[config.mk]
export PLATFORM = asap7
export DESIGN_NAME = flaf_trig_expander
export DESIGN_NICKNAME = d
export VERILOG_FILES = /design/src/rtl/flaf_trig_expander.sv
export SDC_FILE = /design/constraint.sdc
export NUM_CORES = 1
export LEC_CHECK = 0
export BUFFER_PORTS_ARGS = -buffer_cell BUFx4_ASAP7_75t_R
export CORE_ASPECT_RATIO = 0.75
export CORE_MARGIN = 1.2
export CORE_UTILIZATION = 65
export CORNER = BC
export CTS_CLUSTER_DIAMETER = 5
export DETAILED_ROUTE_END_ITERATION = 10
export PLACE_DENSITY_LB_ADDON = 0.3
export RECOVER_POWER = 25
export SETUP_SLACK_MARGIN = 30.0
export SLEW_MARGIN = 25
export SYNTH_ARGS = -nofsm -noshare
export SYNTH_HDL_FRONTEND = slang
export SYNTH_SLANG_ARGS = --single-unit
[constraint.sdc]
# times in ps, capacitances in fF
create_clock -name clk -period 1700 [get_ports clk]
set_input_delay 85 -clock clk [delete_from_list [all_inputs] [get_ports clk]]
set_output_delay 85 -clock clk [all_outputs]
set_load 1 [all_outputs]
[src/rtl/flaf_trig_expander.sv]
// flaf_trig_expander: feeds k*pi*x angles to a cosine block and streams the
// expansion [x, sin(pi x), cos(pi x), ...]. Optional macro: FLAF_TRIG_COSREG_EN.
module flaf_trig_expander #(
    parameter int ORDER = 3,
    parameter int IDX_W = 4
) (
    input  logic                     clk,
    input  logic                     reset,
    input  logic signed [15:0]       x_in,
    input  logic                     x_valid,
    output logic                     x_ready,
    output logic signed [16:0]       theta_out,
    input  logic signed [15:0]       cos_in,
    output logic signed [15:0]       feat_out,
    output logic [IDX_W-1:0]         feat_idx,
    output logic                     feat_valid,
    input  logic                     feat_ready,
    output logic                     feat_last,
    output logic                     clamp_flag
);

    localparam int KW = 3;

    localparam logic signed [17:0] PI   = 18'sh03244;
    localparam logic signed [17:0] PIB2 = 18'sh01922;
    localparam logic signed [17:0] PIM2 = 18'sh06487;
    localparam logic signed [15:0] XMAX = 16'sh1000;
    localparam logic signed [15:0] XMIN = -16'sh1000;

    typedef enum logic [2:0] {
        S_IDLE,
        S_MUL,
        S_EMIT_X,
        S_EMIT_SIN,
        S_EMIT_COS
`ifdef FLAF_TRIG_COSREG_EN
        , S_WAIT
`endif
    } state_t;

    state_t r_state;
    state_t w_next;

`ifdef FLAF_TRIG_COSREG_EN
    state_t             r_wret;
    state_t             w_wret;
    logic signed [15:0] r_cos;
`endif

    logic signed [15:0] r_xc;
    logic               r_clamp;
    logic signed [17:0] r_pix;
    logic signed [17:0] r_acc;
    logic signed [16:0] r_theta;
    logic [KW-1:0]      r_k;

    logic signed [15:0] w_xc;
    logic signed [32:0] w_prod;
    logic signed [17:0] w_pix;
    logic signed [17:0] w_sum;
    logic signed [17:0] w_wrap;
    logic signed [15:0] w_cosv;
    logic [IDX_W-1:0]   w_idx2k;
    logic               w_last;
    logic               w_take_x;
    logic               w_mul_done;
    logic               w_to_cos;
    logic               w_to_sin;

    assign theta_out  = r_theta;
    assign clamp_flag = r_clamp;

    // Saturate the incoming sample to [-1.0, +1.0]
    always_comb begin
        w_xc = x_in;
        if (x_in > XMAX) begin
            w_xc = XMAX;
        end else if (x_in < XMIN) begin
            w_xc = XMIN;
        end
    end

    // pi*x with floor rounding; next harmonic folded back into (-2pi, 2pi)
    always_comb begin
        w_prod = 33'(r_xc) * 33'(PI);
        w_pix  = 18'(w_prod >>> 12);
        w_sum  = r_acc + r_pix;
        w_wrap = w_sum;
        if (w_sum >= PIM2) begin
            w_wrap = w_sum - PIM2;
        end else if (w_sum <= -PIM2) begin
            w_wrap = w_sum + PIM2;
        end
    end

    // Term index, last-harmonic flag and the cosine value presented on beats
    always_comb begin
        w_idx2k = IDX_W'({r_k, 1'b0});
        w_last  = (r_k == KW'(ORDER));
`ifdef FLAF_TRIG_COSREG_EN
        w_cosv  = r_cos;
`else
        w_cosv  = cos_in;
`endif
    end

    // State register
    always_ff @(posedge clk) begin
        if (!reset) begin
            r_state <= S_IDLE;
`ifdef FLAF_TRIG_COSREG_EN
            r_wret  <= S_IDLE;
`endif
        end else begin
            r_state <= w_next;
`ifdef FLAF_TRIG_COSREG_EN
            r_wret  <= w_wret;
`endif
        end
    end

    // Next state, stream outputs and datapath load strobes
    always_comb begin
        w_next     = r_state;
`ifdef FLAF_TRIG_COSREG_EN
        w_wret     = r_wret;
`endif
        x_ready    = 1'b0;
        feat_valid = 1'b0;
        feat_out   = '0;
        feat_idx   = '0;
        feat_last  = 1'b0;
        w_take_x   = 1'b0;
        w_mul_done = 1'b0;
        w_to_cos   = 1'b0;
        w_to_sin   = 1'b0;
        unique case (r_state)
            S_IDLE: begin
                x_ready = reset;
                if (x_valid) begin
                    w_take_x = 1'b1;
                    w_next   = S_MUL;
                end
            end
            S_MUL: begin
                w_mul_done = 1'b1;
`ifdef FLAF_TRIG_COSREG_EN
                w_next = S_WAIT;
                w_wret = S_EMIT_X;
`else
                w_next = S_EMIT_X;
`endif
            end
            S_EMIT_X: begin
                feat_valid = 1'b1;
                feat_out   = r_xc;
                if (feat_ready) begin
                    w_next = S_EMIT_SIN;
                end
            end
            S_EMIT_SIN: begin
                feat_valid = 1'b1;
                feat_out   = w_cosv;
                feat_idx   = w_idx2k - IDX_W'(1);
                if (feat_ready) begin
                    w_to_cos = 1'b1;
`ifdef FLAF_TRIG_COSREG_EN
                    w_next = S_WAIT;
                    w_wret = S_EMIT_COS;
`else
                    w_next = S_EMIT_COS;
`endif
                end
            end
            S_EMIT_COS: begin
                feat_valid = 1'b1;
                feat_out   = w_cosv;
                feat_idx   = w_idx2k;
                feat_last  = w_last;
                if (feat_ready) begin
                    if (w_last) begin
                        w_next = S_IDLE;
                    end else begin
                        w_to_sin = 1'b1;
`ifdef FLAF_TRIG_COSREG_EN
                        w_next = S_WAIT;
                        w_wret = S_EMIT_SIN;
`else
                        w_next = S_EMIT_SIN;
`endif
                    end
                end
            end
`ifdef FLAF_TRIG_COSREG_EN
            S_WAIT: begin
                w_next = r_wret;
            end
`endif
            default: begin
                w_next = S_IDLE;
            end
        endcase
    end

    // Sample latch, angle accumulator and the angle driven to the cosine block
    always_ff @(posedge clk) begin
        if (!reset) begin
            r_xc    <= '0;
            r_clamp <= 1'b0;
            r_pix   <= '0;
            r_acc   <= '0;
            r_theta <= '0;
            r_k     <= '0;
        end else begin
            if (w_take_x) begin
                r_xc    <= w_xc;
                r_clamp <= (w_xc != x_in);
            end
            if (w_mul_done) begin
                r_pix   <= w_pix;
                r_acc   <= w_pix;
                r_theta <= 17'(w_pix - PIB2);
                r_k     <= KW'(1);
            end
            if (w_to_cos) begin
                r_theta <= 17'(r_acc);
            end
            if (w_to_sin) begin
                r_acc   <= w_wrap;
                r_theta <= 17'(w_wrap - PIB2);
                r_k     <= r_k + KW'(1);
            end
        end
    end

`ifdef FLAF_TRIG_COSREG_EN
    // Capture the pipelined cosine result once theta has settled
    always_ff @(posedge clk) begin
        if (!reset) begin
            r_cos <= '0;
        end else if (r_state == S_WAIT) begin
            r_cos <= cos_in;
        end
    end
`endif

endmodule

* Yosys cells after proc, flatten, opt, wreduce, memory -nomap -nowiden
Index checks and enable logic that the tools add are counted. W data, S select, Z words.
Cells by class: add/subtract/negate cells 7, multipliers 1, div/mod/pow operators 0, $lt $le $gt $ge 4, eq/ne operators 10, shifts and indexed selects 0, multiplexer cells 30, bitwise operators 0, reduce and logical (&&, ||, !) cells 6
Operator list (number):
- $mux W18 | 4
- $mux W17 | 3
- $sub A17 B14 Y17 const B | 2
- $mux W16 | 2
- $pmux W16 S2 | 1
- $mul A16 B13 Y28 const B | 1
- $add A18 B16 Y18 const B | 1
- $add A18 B18 Y18 | 1
- $ge A18 B16 Y1 const B | 1
- $le A18 B16 Y1 const B | 1
- $mux W3 | 6
- $sub A18 B16 Y18 const B | 1
- $gt A16 B14 Y1 const B | 1
- $lt A16 B13 Y1 const B | 1
- $ne A16 B16 Y1 | 1
- $pmux W3 S5 | 1
- $mux W1 | 11
- $eq A3 B2 Y1 const B | 3
- $ne A2 B2 Y1 const B | 4
- $pmux W4 S2 | 1
- $reduce_and A4 Y1 | 1
- $sub A4 B1 Y4 const B | 1
- $add A3 B1 Y3 const B | 1
- $eq A3 B1 Y1 const B | 1
- other kinds (7) | 7
Storage, ports and cells: register bits after elaboration 76, latch bits 0, memory bits (writable) 0, bits in read-only memories 0, output and inout port bits 41, word-level logic and storage cells 65, memories 0

* Depth between registers and ports, before layout
Gate-level depths: netlist (run 1).
depth in word-level cells 6, mapped depth 23

* Least setup slack after synthesis (run 1)
OpenSTA, ideal clock, no wires.
kind register to register, start reg r_xc[5], end reg r_theta[14] (netlist: theta_out[14]), setup time 12.8 ps, arrival 638.5 ps, required time 1687.2 ps, setup slack 1048.8 ps, cell stages (with the launch flop) 22, path buffers 1, period minus slack after synthesis 651.2 ps, cell sequence DFFHQNx1 BUFx2 XOR2x2 XOR2x2 FAx1 FAx1 NAND2x1 FAx1 AND3x1 AO32x1 OA31x2 OA211x2 NOR2x1 XNOR2x2 OA31x2 OA31x2 AO21x1 XOR2x2 AO21x1 OA21x2 OA222x2 AOI211x1
On the way: longest elaborated chain between the ends 5
Ends and longest elaborated chain:
- start, declared | line 50 | logic signed [15:0] r_xc;
- start signal, assigned | line 216 | r_xc <= w_xc;
- $mul A16 B13 Y28 | line 85 | w_prod = 33'(r_xc) * 33'(PI);
- $sub A17 B14 Y17 | line 222 | r_theta <= 17'(w_pix - PIB2);
- $mux W17 | line 219 | if (w_mul_done) begin
- $mux W17 | line 225 | if (w_to_cos) begin
- $mux W17 | line 228 | if (w_to_sin) begin
- end signal, assigned | line 222
- end signal, assigned | line 226 | r_theta <= 17'(r_acc);
- end signal, assigned | line 230 | r_theta <= 17'(w_wrap - PIB2);
- end, declared | line 54 | logic signed [16:0] r_theta;
Every way passes these cells. The select of a mux whose other input is x is not followed. A chain may end at the register's enable or synchronous reset.

* Final worst setup path (run 1)
start reg r_xc[8], end reg r_theta[14] (netlist: theta_out[14])
Same word-level chain as after synthesis.

==> results of run 1 <==
-- worst max-delay path by stage --
stage / startpoint / to / slack (ps) / cells past startpoint
after floorplan: r_xc[5] / theta_out[14] / 1049 / 21
after global placement: r_xc[8] / theta_out[14] / 957 / 19
after detailed placement: r_xc[8] / theta_out[14] / 948 / 19
after CTS: r_xc[8] / theta_out[14] / 948 / 19
after global routing: r_xc[8] / theta_out[14] / 918 / 19
final: r_xc[8] / theta_out[14] / 941 / 19
-- kinds of logic after synthesis --
| kind of cell | count (synthesis) | share of synthesized area |
|---|---|---|
| AND/OR/NAND/NOR | 381 | 0.247 |
| AO/OA/AOI/OAI | 377 | 0.327 |
| buffers and inverters | 151 | 0.0640 |
| XOR/XNOR | 137 | 0.157 |
| flip-flops | 74 | 0.154 |
| adder cells (fa/ha/maj) | 42 | 0.0502 |
-- synth_stat cells, types with 2 or more instances --
cell                  count
AND2x2_ASAP7_75t_R       89
AND3x1_ASAP7_75t_R       36
AND4x1_ASAP7_75t_R        7
AND5x1_ASAP7_75t_R        3
AO211x2_ASAP7_75t_R      11
AO21x1_ASAP7_75t_R       80
AO221x1_ASAP7_75t_R      10
AO22x1_ASAP7_75t_R       21
AO31x2_ASAP7_75t_R        4
AO32x1_ASAP7_75t_R       25
AOI211x1_ASAP7_75t_R     16
AOI21x1_ASAP7_75t_R      22
AOI221x1_ASAP7_75t_R      3
AOI22x1_ASAP7_75t_R       2
BUFx2_ASAP7_75t_R        65
BUFx3_ASAP7_75t_R         5
BUFx4f_ASAP7_75t_R        2
DFFHQNx1_ASAP7_75t_R     74
FAx1_ASAP7_75t_R         21
INVx1_ASAP7_75t_R        78
MAJx2_ASAP7_75t_R        21
NAND2x1_ASAP7_75t_R      73
NAND3x1_ASAP7_75t_R       5
NOR2x1_ASAP7_75t_R       52
NOR3x1_ASAP7_75t_R        6
OA211x2_ASAP7_75t_R      58
OA21x2_ASAP7_75t_R       70
OA222x2_ASAP7_75t_R       3
OA22x2_ASAP7_75t_R        6
OA31x2_ASAP7_75t_R        9
OAI21x1_ASAP7_75t_R      24
OAI22x1_ASAP7_75t_R       9
OR2x2_ASAP7_75t_R        40
OR3x1_ASAP7_75t_R        52
OR4x1_ASAP7_75t_R        14
OR5x1_ASAP7_75t_R         4
XNOR2x1_ASAP7_75t_R       2
XNOR2x2_ASAP7_75t_R      89
XOR2x1_ASAP7_75t_R        2
XOR2x2_ASAP7_75t_R       44
-- cell type report --
| cell class | instances | area share |
|---|---|---|
| Clock buffer | 11 | 0.00968 |
| Clock inverter | 5 | 0.00642 |
| Inverter | 78 | 0.0231 |
| Multi-Input combinational cell | 937 | 0.743 |
| Sequential cell | 74 | 0.146 |
| Tap cell | 92 | 0.0182 |
| Timing Repair Buffer | 78 | 0.0536 |
-- per-stage QoR --
step	utilization	instance area (um^2)
after global placement	0.692	145
after CTS	0.703	148
after global routing	0.703	148
after detailed placement	0.692	145
final	0.703	148
after floorplan	-	140
-- layer usage --
layer  vias up  part of all wire
M1        4113                 -
M2        5950              0.38
M3         825              0.45
M4          53              0.15
M5           2             0.015
M6           0                 0
M7           -                 0
-- sequential cells by signal, summed over array words and instances (netlist names) --
register and flops:
clamp_flag 1, r_acc 18, r_k 3, r_pix 18
r_state 3, r_xc 14, theta_out 17
-- power breakdown --
group | total [mW] | leakage, nW | switching, mW | internal [mW]
logic | 0.252 | 92.0 | 0.117 | 0.135
clock network | 0.0528 | 1.60 | 0.0290 | 0.0238
registers | 0.0905 | 12.1 | 0.0117 | 0.0787
total | 0.395 | 106 | 0.158 | 0.237
==> results list, run 1 <==
- DR DRC count: 0
- After synthesis, the netlist uses 45 different library cells.
- FMAX: 1320 MHz
- Entering global routing, the biggest net connects 58 pins.
- First-pass GRT wire length: 4730 um
* Outcome: finished, final reports clean
- Top-area cell type share of the netlist area: 0.154
* Ranking of synthesized cells by area: DFFHQNx1_ASAP7_75t_R (15%), XNOR2x2_ASAP7_75t_R (10%), AND2x2_ASAP7_75t_R (5.6%), OA21x2_ASAP7_75t_R (5.1%), XOR2x2_ASAP7_75t_R (5.0%)
- Maximum buffer depth of the clock tree: 2
- Of the cells placed in the final design, the portion with a size suffix greater than 1 is 0.458.
- For this run, global-route usage on M3 was measured as 0.225.
- After layout, the design draws a total of 0.395 mW.
- In this run the worst path has a maximum fanout of 21.
* Worst voltage drop across the vdd grid: between 0.0006 and 0.0007 V
* TritonRoute pass-1 iters: 4
- Die area: 293 um^2
- Max-cap violation count: 0
* Number of global-route vias before repair: 9,616
- Clock-pin transition on the worst setup and hold timing paths: 22 ps
- The initial utilization of the core area, before any placement, comes to 0.668.
* IO Count: 77
- For this run, the number of standard cells in the final layout without fillers is 1,275.
- After filler insertion, the fill cell instance count of the layout stands at 1,105.
* Busiest layer in global routing: M2
* Total via count after detailed routing: 10.9k
- Length of routed wiring on M2: approximately 1100 um
* Ys flop type: DFFHQNx1_ASAP7_75t_R
- The H-tree was split into 3 levels.
- For the worst setup path, the data arrival time is 803 ps.
* Final Hold Vio Count: 0
- At the worst endpoint, the required time is 1743 ps.
* Number of port buffers: 76
- After clock tree synthesis, the repair step resized 0 gates.
* Clock root buffer master: BUFx4_ASAP7_75t_R
- Along the worst hold path, the cell count comes to 1.
* M4 Routed Length: ~460 um
- Worst hold margin: 38.4 ps
- Setup TNS: 0 ps
- The worst pin sits at a relative slew slack of 0.372.
* R2r startpoint: r_xc[8]
- After clock tree synthesis, the flow added hold-fix buffers numbering 0.
- Power per Cell Area: ~2700 nW/um^2
- Number of DRC markers in iteration 0: 250
- TritonCTS built the clock tree.
- In this run the remaining antenna-violating nets after routing total 0.
* Setup WS post-layout: 941 ps
* Crit path buf inv count: 1
- Average instance area after synthesis: 0.121 um^2
* End of the worst register-to-register path: theta_out[14]
- Final routed wirelength across all metal layers: 3000 um
- M3 Wirelength: between 1000 and 1500 um
* Global Route Usage Sum: 0.123
* Capture endpoint of the worst hold path: theta_out[7]
- In this run the most critical hold path is launched from theta_out[7].
- Setup violations remaining at the end of the flow were counted as 0.
- Clock insertion delay at the later pin of the skew report: 50 ps
- The repair_antennas step left the layout with diodes totalling 0.
- The signal on the critical path passes through INVx1, FAx1, FAx1, NAND2x1, FAx1, AND3x1, AO32x1, OA31x2, OA211x2, NOR2x1, XNOR2x2, OA31x2, OA31x2, AO21x1, XOR2x2, AO21x1, OA21x2, OA222x2, AOI211x1.
* Fraction of the cycle the final worst path needs: 0.447
* FF-to-FF setup slack: 941 ps
- Of all flip-flops after synthesis, the portion carrying an async set or reset was 0.
- Post-route clock skew: about 4.3 ps
* Multi-input combinational cell area: 110 um^2
- Timing analysis after detailed placement gives a worst setup slack of 948 ps.
- Dpl hpwl: 2330 um
* Critical Path Slowest Stage Cell: DFFHQNx1_ASAP7_75t_R
* Area growth, synth to finish: 5.28%
* Top library cells by usage in the layout, fill and taps aside: AND2x2_ASAP7_75t_R (89), XNOR2x2_ASAP7_75t_R (89), BUFx4_ASAP7_75t_R (84), AO21x1_ASAP7_75t_R (80), INVx1_ASAP7_75t_R (78)
- P_leak: 106 nW
* Total global routing overflow: 0
* Setup repair after global routing missed its margin: false
- Net count after synthesis: about 1.2k
- Final count of pins violating max slew: 0
* Seq/Total Area, Yosys: 0.154
- The floorplan has 46 rows.
- Post-Synthesis Cell Area: 140 um^2
- Core region area: 210 um^2
- M4 usage: 0.0353
- Layout net count: 1,235
- The worst path needs ~760 ps of the cycle, external delays included.
- Post-CTS Setup Bufs: 0
- CTS sink count: 74
* Final routed wire length divided by cell count: 2.35 um
- In the routed layout, each cell is associated on average with a via count of 8.58.
- Clock tree synthesis inserted a total of 9 buffers.
* Sort of element at the end of the critical path: flop
- For this run, the number of Yosys warnings is 1.
- Storage element area: about 22 um^2
- The synthesized design contains 74 register bits.
- Type of the most critical hold path: reg2reg
- Among cell families on the critical path, the largest total delay comes from adder cells.
- Final estimated routing congestion in global placement: around 0.6
* Post-Syn Instances: approximately 1.2k
* Die X: between 15 and 20 um
- Vert. Die Dim: 15.1 um
* Cell taking the most area after synthesis: DFFHQNx1_ASAP7_75t_R
* Fraction of M2 tracks used by global routing: 0.321
- For the pin with the worst max-slew slack, the measured transition is 201 ps.
- Slowest cell delay on critical path: 96 ps
* Inst Count DP: 1,259
- Category of the critical setup timing path: reg2reg
- Worst Setup Start Kind: flop
- The worst register-to-register path has a depth of 19.
No activity file was read; power rests on OpenSTA's default activity.
==> run 2, diff against run 1 <==
ABC_AREA = 1   (was default)
CORE_UTILIZATION = 63   (was 65)
clock period = 760 ps   (was 1700 ps; I/O delays follow)
==> results list, run 2 <==
* Average instance area after synthesis: 0.112 um^2
- The number of placed instances, taps included, is between 1k and 1.5k.
- M4 Routed Length: around 560 um
- Setup TNS: 0 ps
- Area growth, synth to finish: 5.88%
- After detailed routing, the number of remaining DRC violations is 0.
- TritonCTS built the clock tree.
- Fill cells in the final layout number 1,218.
* Outcome: finished, final reports clean
* List of most frequent post-synthesis cells: INVx1_ASAP7_75t_R (175), NAND2x1_ASAP7_75t_R (155), NOR2x1_ASAP7_75t_R (137)
- Clock-pin transition on the worst setup and hold timing paths: 20 ps
- Cts hold-fix bufs: 0
- The net count of the finished layout is 1,427.
- The die is 15.7 um tall.
- Dividing the detail-routed via count by the number of cells gives 7.66.
* Final critical-path required period: just over 600 ps
* Share of layout cells above drive strength 1: 0.300
- Seq/Total Area, Yosys: 0.144
* Cell area after layout: 158 um^2
- Net count after synthesis: 1,391
- P_leak: 111 nW
- Worst endpoint required time: 797 ps
- Final count of pins violating max slew: 0
* Fraction of synthesis flops using an asynchronous set or reset pin: 0
- The synthesized design spends more area on one cell type than any other, namely DFFHQNx1_ASAP7_75t_R.
- Of the total power, the clock network draws 0.082.
- Of the total power, combinational logic draws 0.763.
* Clock insertion delay at the later pin of the skew report: 50 ps
- Storage element area: 21.6 um^2
- Number of stages on the worst hold path: 2
* Count of antenna-violating nets left after detailed routing: 0
- Psw: 0.869 mW
- just under 80 I/O pins were placed.
- Category of the critical setup timing path: reg2reg
* H-Tree Depth: 3
- Int Power: 0.886 mW
- CTS sink count: 74
- In the final routing, the length of wire on M2 measures 1250 um.
- In this run the power density over the cells is 11,100 nW/um^2.
- Ys flop type: DFFHQNx1_ASAP7_75t_R
- The library cell used most frequently in the layout, excluding fill and tap cells, is INVx1_ASAP7_75t_R.
* Final estimated routing congestion in global placement: 0.636
- Ranking of synthesized cells by area: DFFHQNx1_ASAP7_75t_R (14%), XOR2x2_ASAP7_75t_R (11%), NAND2x1_ASAP7_75t_R (9.1%), AOI21x1_ASAP7_75t_R (8.2%), NOR2x1_ASAP7_75t_R (8.0%)
* Post-Synthesis Cell Area: ~150 um^2
- Clock root buffer master: BUFx4_ASAP7_75t_R
- Multi-input combinational cell area: 114 um^2
- Worst Setup Start Kind: flop
- STA classifies the critical path endpoint as a flop.
- The share of synthesized area in the top cell type comes to 0.144.
- Core Util, Final: 0.689
- Dominant cell by count in the synthesized netlist: INVx1_ASAP7_75t_R
* Slew headroom: 0.373
- Total via count after detailed routing: 11.3k
* Dpl hpwl: 2640 um
- In this run the tool buffered the top-level ports with 76 buffer cells.
- Number of DRC markers in iteration 0: 188
- Data on the critical path arrives at its endpoint at 660 ps.
- First-pass GRT wire length: 5010 um
- For the worst flop-to-flop path, the logic depth is 23.
* Placed cell area: between 150 and 200 um^2
* ANT cells: 0
- Slew at the pin with the worst max-slew slack: 201 ps
- Maximum buffer depth of the clock tree: 2
- Total global routing overflow: 0
- Post-CTS Setup Bufs: 0
- IR analysis of the VDD net gives a maximum drop of about 0.0034 V.
- Across the run, the number of max-cap violations was 0.
- Counting the buffers created by CTS gives 9.
* Number of gates resized after cts: 0
- In the layout the commonest cells are INVx1_ASAP7_75t_R (175), NAND2x1_ASAP7_75t_R (155), NOR2x1_ASAP7_75t_R (137), AOI21x1_ASAP7_75t_R (105), XOR2x2_ASAP7_75t_R (100).
- Fraction of the cycle the final worst path needs: 0.820
- The synthesized netlist contains 40 unique library cells.
- Detailed routing placed a total of 1340 um of wire on M3.
- The number of global-route vias before repair came to 10.0k.
- Of the total power, the share spent switching nets is 0.495.
* Number of setup violations in the final report: 0
- Setup repair after global routing left no endpoint under its margin.
- CP Max Fanout: 7
* Non-filler cells, final: between 1k and 1.5k
- The path class of the tightest hold or removal check is in2reg.
* Final routed wirelength across all metal layers: 3180 um
* FMAX: 1600 MHz
- TritonRoute pass-1 iters: 4
- Die X: 20.2 um
* Post-Syn Instances: 1,334
- The floorplan step defined a die boundary enclosing 318 um^2.
* Post-route clock skew: 3.40 ps
- Final routed wire length divided by cell count: around 2.2 um
* Count of synthesis-stage warnings from yosys: 1
- Number of standard-cell rows in the floorplan: 48
- The final count of hold timing violations is 0.
- Entering global routing, the biggest net connects 48 pins.
- In the global route stage, overall resource usage came out at 0.121.
- Initial core utilization: 0.651
* Number of synthesized register bits: 74
- The share of total power dissipated in sequential elements is 0.155.
* Core region area: 230 um^2
[run 2: cell types whose count changed after synthesis, sizes merged, moves of 18 or more]
cell,delta
OA21,-19
OR2,-36
XNOR2,-54
OAI21,+58
MAJ,-18
AOI21,+83
OR3,-47
NOR2,+96
INV,+110
OA211,-47
BUF,-18
NAND2,+89
XOR2,+58
[run 2: final cells by class]
type / count / area share
multi-input combinational: 1017 / 0.724
inverter: 188 / 0.0538
clock buffer: 13 / 0.0143
timing repair buffer: 80 / 0.0527
clock inverter: 2 / 0.00147
sequential: 74 / 0.136
tap: 96 / 0.0177
[run 2: critical path: stages, from the launching register on]
cell	delay, ps
DFFHQNx1_ASAP7_75t_R	59
INVx1_ASAP7_75t_R	35
XOR2x2_ASAP7_75t_R	36
NOR2x1_ASAP7_75t_R	8
AO21x1_ASAP7_75t_R	23
FAx1_ASAP7_75t_R	46
FAx1_ASAP7_75t_R	54
INVx1_ASAP7_75t_R	24
FAx1_ASAP7_75t_R	70
NAND2x1_ASAP7_75t_R	29
OA21x2_ASAP7_75t_R	22
OAI21x1_ASAP7_75t_R	12
AO21x1_ASAP7_75t_R	30
XOR2x2_ASAP7_75t_R	31
INVx1_ASAP7_75t_R	10
NAND2x1_ASAP7_75t_R	16
OAI21x1_ASAP7_75t_R	15
NOR2x2_ASAP7_75t_R	16
INVx1_ASAP7_75t_R	14
AOI21x1_ASAP7_75t_R	11
OAI21x1_ASAP7_75t_R	8
NAND2x1_ASAP7_75t_R	15
OAI21x1_ASAP7_75t_R	10
AOI21x1_ASAP7_75t_R	11
[run 2: power by group through the flow]
stage,sequential (mW),combinational (mW),clock (mW)
floorplan,0.263,1.20,0
global placement,0.278,1.32,0
detailed placement,0.278,1.33,0
CTS,0.272,1.33,0.144
global route,0.275,1.39,0.148
finish,0.272,1.34,0.144
[run 2: cell families after synthesis]
family	count (synthesis)	share of synthesized area
xor+xnor	141	0.152
buf+inv	243	0.0894
flops	74	0.144
fa+ha+maj	24	0.0313
compound gates	382	0.284
simple gates	470	0.299
[run 2: layer usage]
metal / vias to the layer above / global-route usage / part of all wire
M7: - / 0 / 0
M6: 0 / 0 / 0
M5: 0 / 0.0110 / 0.010
M4: 40 / 0.0544 / 0.17
M3: 804 / 0.212 / 0.42
M2: 6073 / 0.313 / 0.39
M1: 4338 / - / -
[run 2: path summary, 6_finish.rpt]
kind                              startpoint       endpoint  slack [ps]
worst min register to register  theta_out[0]   theta_out[0]          41
worst max-delay path                 r_xc[2]  theta_out[15]         137
worst max register to register       r_xc[2]  theta_out[15]         137
worst min-delay path                x_in[15]       r_xc[15]           9
[run 2: through the flow]
stage / worst slack [ps] / hold slack, ps / total power, mW
floorplan: 200 / 39.1 / 1.47
global placement: 163 / 40.3 / 1.59
detailed placement: 149 / 40.3 / 1.61
CTS: 142 / 7.80 / 1.75
global route: 113 / 6.73 / 1.81
finish: 137 / 8.96 / 1.75
==> run 3, diff against run 2 <==
ABC_AREA = 0   (was 1)
CORE_UTILIZATION = 56   (was 63)
clock period = 524 ps   (was 760 ps; I/O delays follow)
==> results list, run 3 (same netlist as run 1, synthesis figures left out) <==
- Fraction of the cycle the final worst path needs: 1.07
- FF-to-FF setup slack: -34 ps
- The kind of cell with the highest combined delay along the critical path is compound AO/OA/AOI/OAI gates.
- The net count of the finished layout is ~1.4k.
- Outcome: finished, violations left
- Across the whole layout, storage elements account for 21.6 um^2.
- Counting tap cells, the placed design contains a total of 1,375 instances.
- Buffers placed on the I/O ports in this run total 76.
- In this run the critical register-to-register path is launched from r_xc[2].
* Max-cap violation count: 0
* Slew headroom: 0.410
- The routed layout has roughly 11k vias.
- Counting the buffers created by CTS gives 9.
* Core region area: 246 um^2
- Counting cells, the worst reg-to-reg path comes to 23.
- The final layout contains routed wiring with a total length of 3040 um.
- STA classifies the critical path endpoint as a flop.
* Slew at the pin with the worst max-slew slack: around 190 ps
* CTS sink count: 74
* Non-filler cells, final: 1,399
- Critical path, cell by cell: BUFx3, XOR2x2, XOR2x2, FAx1, FAx1, BUFx3, NAND2x2, FAx1, BUFx3, AO31x2, AO32x1, OA31x2, OA211x2, NOR2x1, XNOR2x2, OA31x2, OA31x2, AO21x2, XOR2x2, AO21x1, OA21x2, OA222x2, AOI211x1
- ANT cells: 0
- For the worst-skew pair, the clock arrives at the later sink with an insertion delay of 51 ps.
- Slowest cell delay on critical path: roughly 45 ps
- After detailed routing, the average wire length per cell comes to 2.17 um.
* P_leak: 119 nW
* Most frequent standard cell in the layout excluding fill and tap cells: BUFx3_ASAP7_75t_R
- The cell sitting at the root of the clock tree is a BUFx4_ASAP7_75t_R.
- Summed over all nets, the half-perimeter wirelength after detailed placement is 2450 um.
- Worst Hold Launch: x_in[5]
- In the routed layout, each cell is associated on average with a via count of 8.01.
- CP Max Fanout: 3
- Counting the fill cells in the layout gives 1,306.
- Area growth, synth to finish: 13.0%
- Number of setup violations in the final report: 7
- During I/O placement, the number of pins put on the boundary was 77.
- Maximum buffer depth of the clock tree: 2
- The final count of hold timing violations came to 0.
- Final estimated routing congestion in global placement: roughly 0.59
* Top library cells by usage in the layout, fill and taps aside: BUFx3_ASAP7_75t_R (110), XNOR2x2_ASAP7_75t_R (89), AND2x2_ASAP7_75t_R (88), BUFx4_ASAP7_75t_R (85)
* Final critical-path required period: between 500 and 600 ps
- On the critical path, the stage with the largest delay is an instance of FAx1_ASAP7_75t_R.
- The worst register-to-register path ends at theta_out[14].
- Setup repair after global routing missed its margin: true
* Number of global-route vias before repair: 9,889
- After detailed placement, the total cell area comes to 155 um^2.
- CTS built an H-tree with a depth of 3.
* Number of stages on the worst hold path: 3
* First-pass GRT wire length: just under 5000 um
- Clock-pin transition on the worst setup and hold timing paths: 19 ps
- Capture endpoint of the worst hold path: r_xc[5]
* Power consumption: 1.35 mW
* DR DRC count: 0
- Post-route clock skew: 4.45 ps
* Failing checks: setup timing
* Worst voltage drop across the vdd grid: ~0.0032 V
- STA classifies the critical path startpoint as a flop.
- The first detailed-routing pass took 4 iterations.
- Multi-input combinational cell area: 110 um^2
- FMAX: 1790 MHz
- Worst hold margin: 3.77 ps
- Entering global routing, the biggest net connects 58 pins.
- Core Util, Final: 0.645
* Vert. Die Dim: 16.1 um
- TritonCTS clock tree: done
- After layout, the worst setup slack is -34.3 ps.
- Global Route Usage Sum: 0.108
- Power per Cell Area: 8550 nW/um^2
* Share of layout cells above drive strength 1: 0.511
* Final count of pins violating max slew: 0
- The number of buffers and inverters on the critical path is 3.
- Data arrival time at the worst-slack endpoint: 603 ps
- Worst endpoint required time: approximately 570 ps
- The die covers between 300 and 400 um^2.
- Category of the critical setup timing path: reg2reg
- The finished cells cover 158 um^2.
* Initial core utilization: 0.571
- After the first detailed-routing iteration, the DRC count stood at 295.
- Count of antenna-violating nets left after detailed routing: 0
- Total global routing overflow: 0
- Number of standard-cell rows in the floorplan: 50
* Type of the most critical hold path: in2reg
- Die X: 20.7 um
-- run 3: changes by cell type in the layout (fill, tap and decap cells not counted), sizes merged, moves of 54 or more --
cell,before,now
BUF,93,206
AOI21,105,22
NOR2,148,52
NAND2,162,73
INV,190,82
XOR2,104,46
OAI21,82,24
XNOR2,37,91
-- run 3: metal layers --
layer | up-vias | track usage | wire [um]
M3 | 656 | 0.197 | 1370
M6 | 0 | 0 | 0
M2 | 6154 | 0.285 | 1250
M4 | 46 | 0.0332 | 378
M5 | 0 | 0.0128 | 42
M7 | - | 0 | 0
M1 | 4344 | - | -
-- run 3: worst max-delay path by stage --
stage	start	end	slack [ps]	depth (start not counted)
after floorplan	r_xc[5]	theta_out[14]	-121	21
after global placement	r_xc[2]	theta_out[14]	-37	22
after detailed placement	r_xc[2]	theta_out[14]	-44	22
after CTS	r_xc[2]	theta_out[14]	-37	23
after global routing	r_xc[2]	theta_out[14]	-53	23
final	r_xc[2]	theta_out[14]	-34	23
-- run 3: per-stage QoR --
step | worst slack (ps) | setup TNS, ps
after global routing | -52.8 | -317
after global placement | -37.4 | -151
final | -34.3 | -162
after detailed placement | -44.4 | -200
after CTS | -37.3 | -182
after floorplan | -121 | -1234
-- run 3: power by group --
group,internal (mW),switching [mW]
sequential,0.256,0.0346
combinational,0.493,0.397
clock,0.0867,0.0869
total,0.835,0.518
-- run 3: cell type report --
class                   instances  area share
multi-input cells             937       0.694
clock inverters                 4     0.00230
clock buffers                  12      0.0105
flip-flops and latches         74       0.136
repair buffers                194       0.117
well taps                     100      0.0184
inverters                      78      0.0215
-- run 3: worst min-delay path, delay by kind of cell --
| family | cells | cell delay (ps) |
|---|---|---|
| buffers and inverters | 1 | 16 |
| AO/OA/AOI/OAI | 1 | 13 |
| AND/OR/NAND/NOR | 1 | 13 |
-- run 3: timing repair --
| item | 4_1_cts | 5_1_grt |
|---|---|---|
| endpoints found under the hold margin | 1 | 0 |
| pin swaps | 15 | 14 |
| hold buffers | 1 | 0 |
| setup buffers | 5 | 2 |
| resized for setup | 8 | 3 |
| setup endpoints to repair | 21 | 28 |
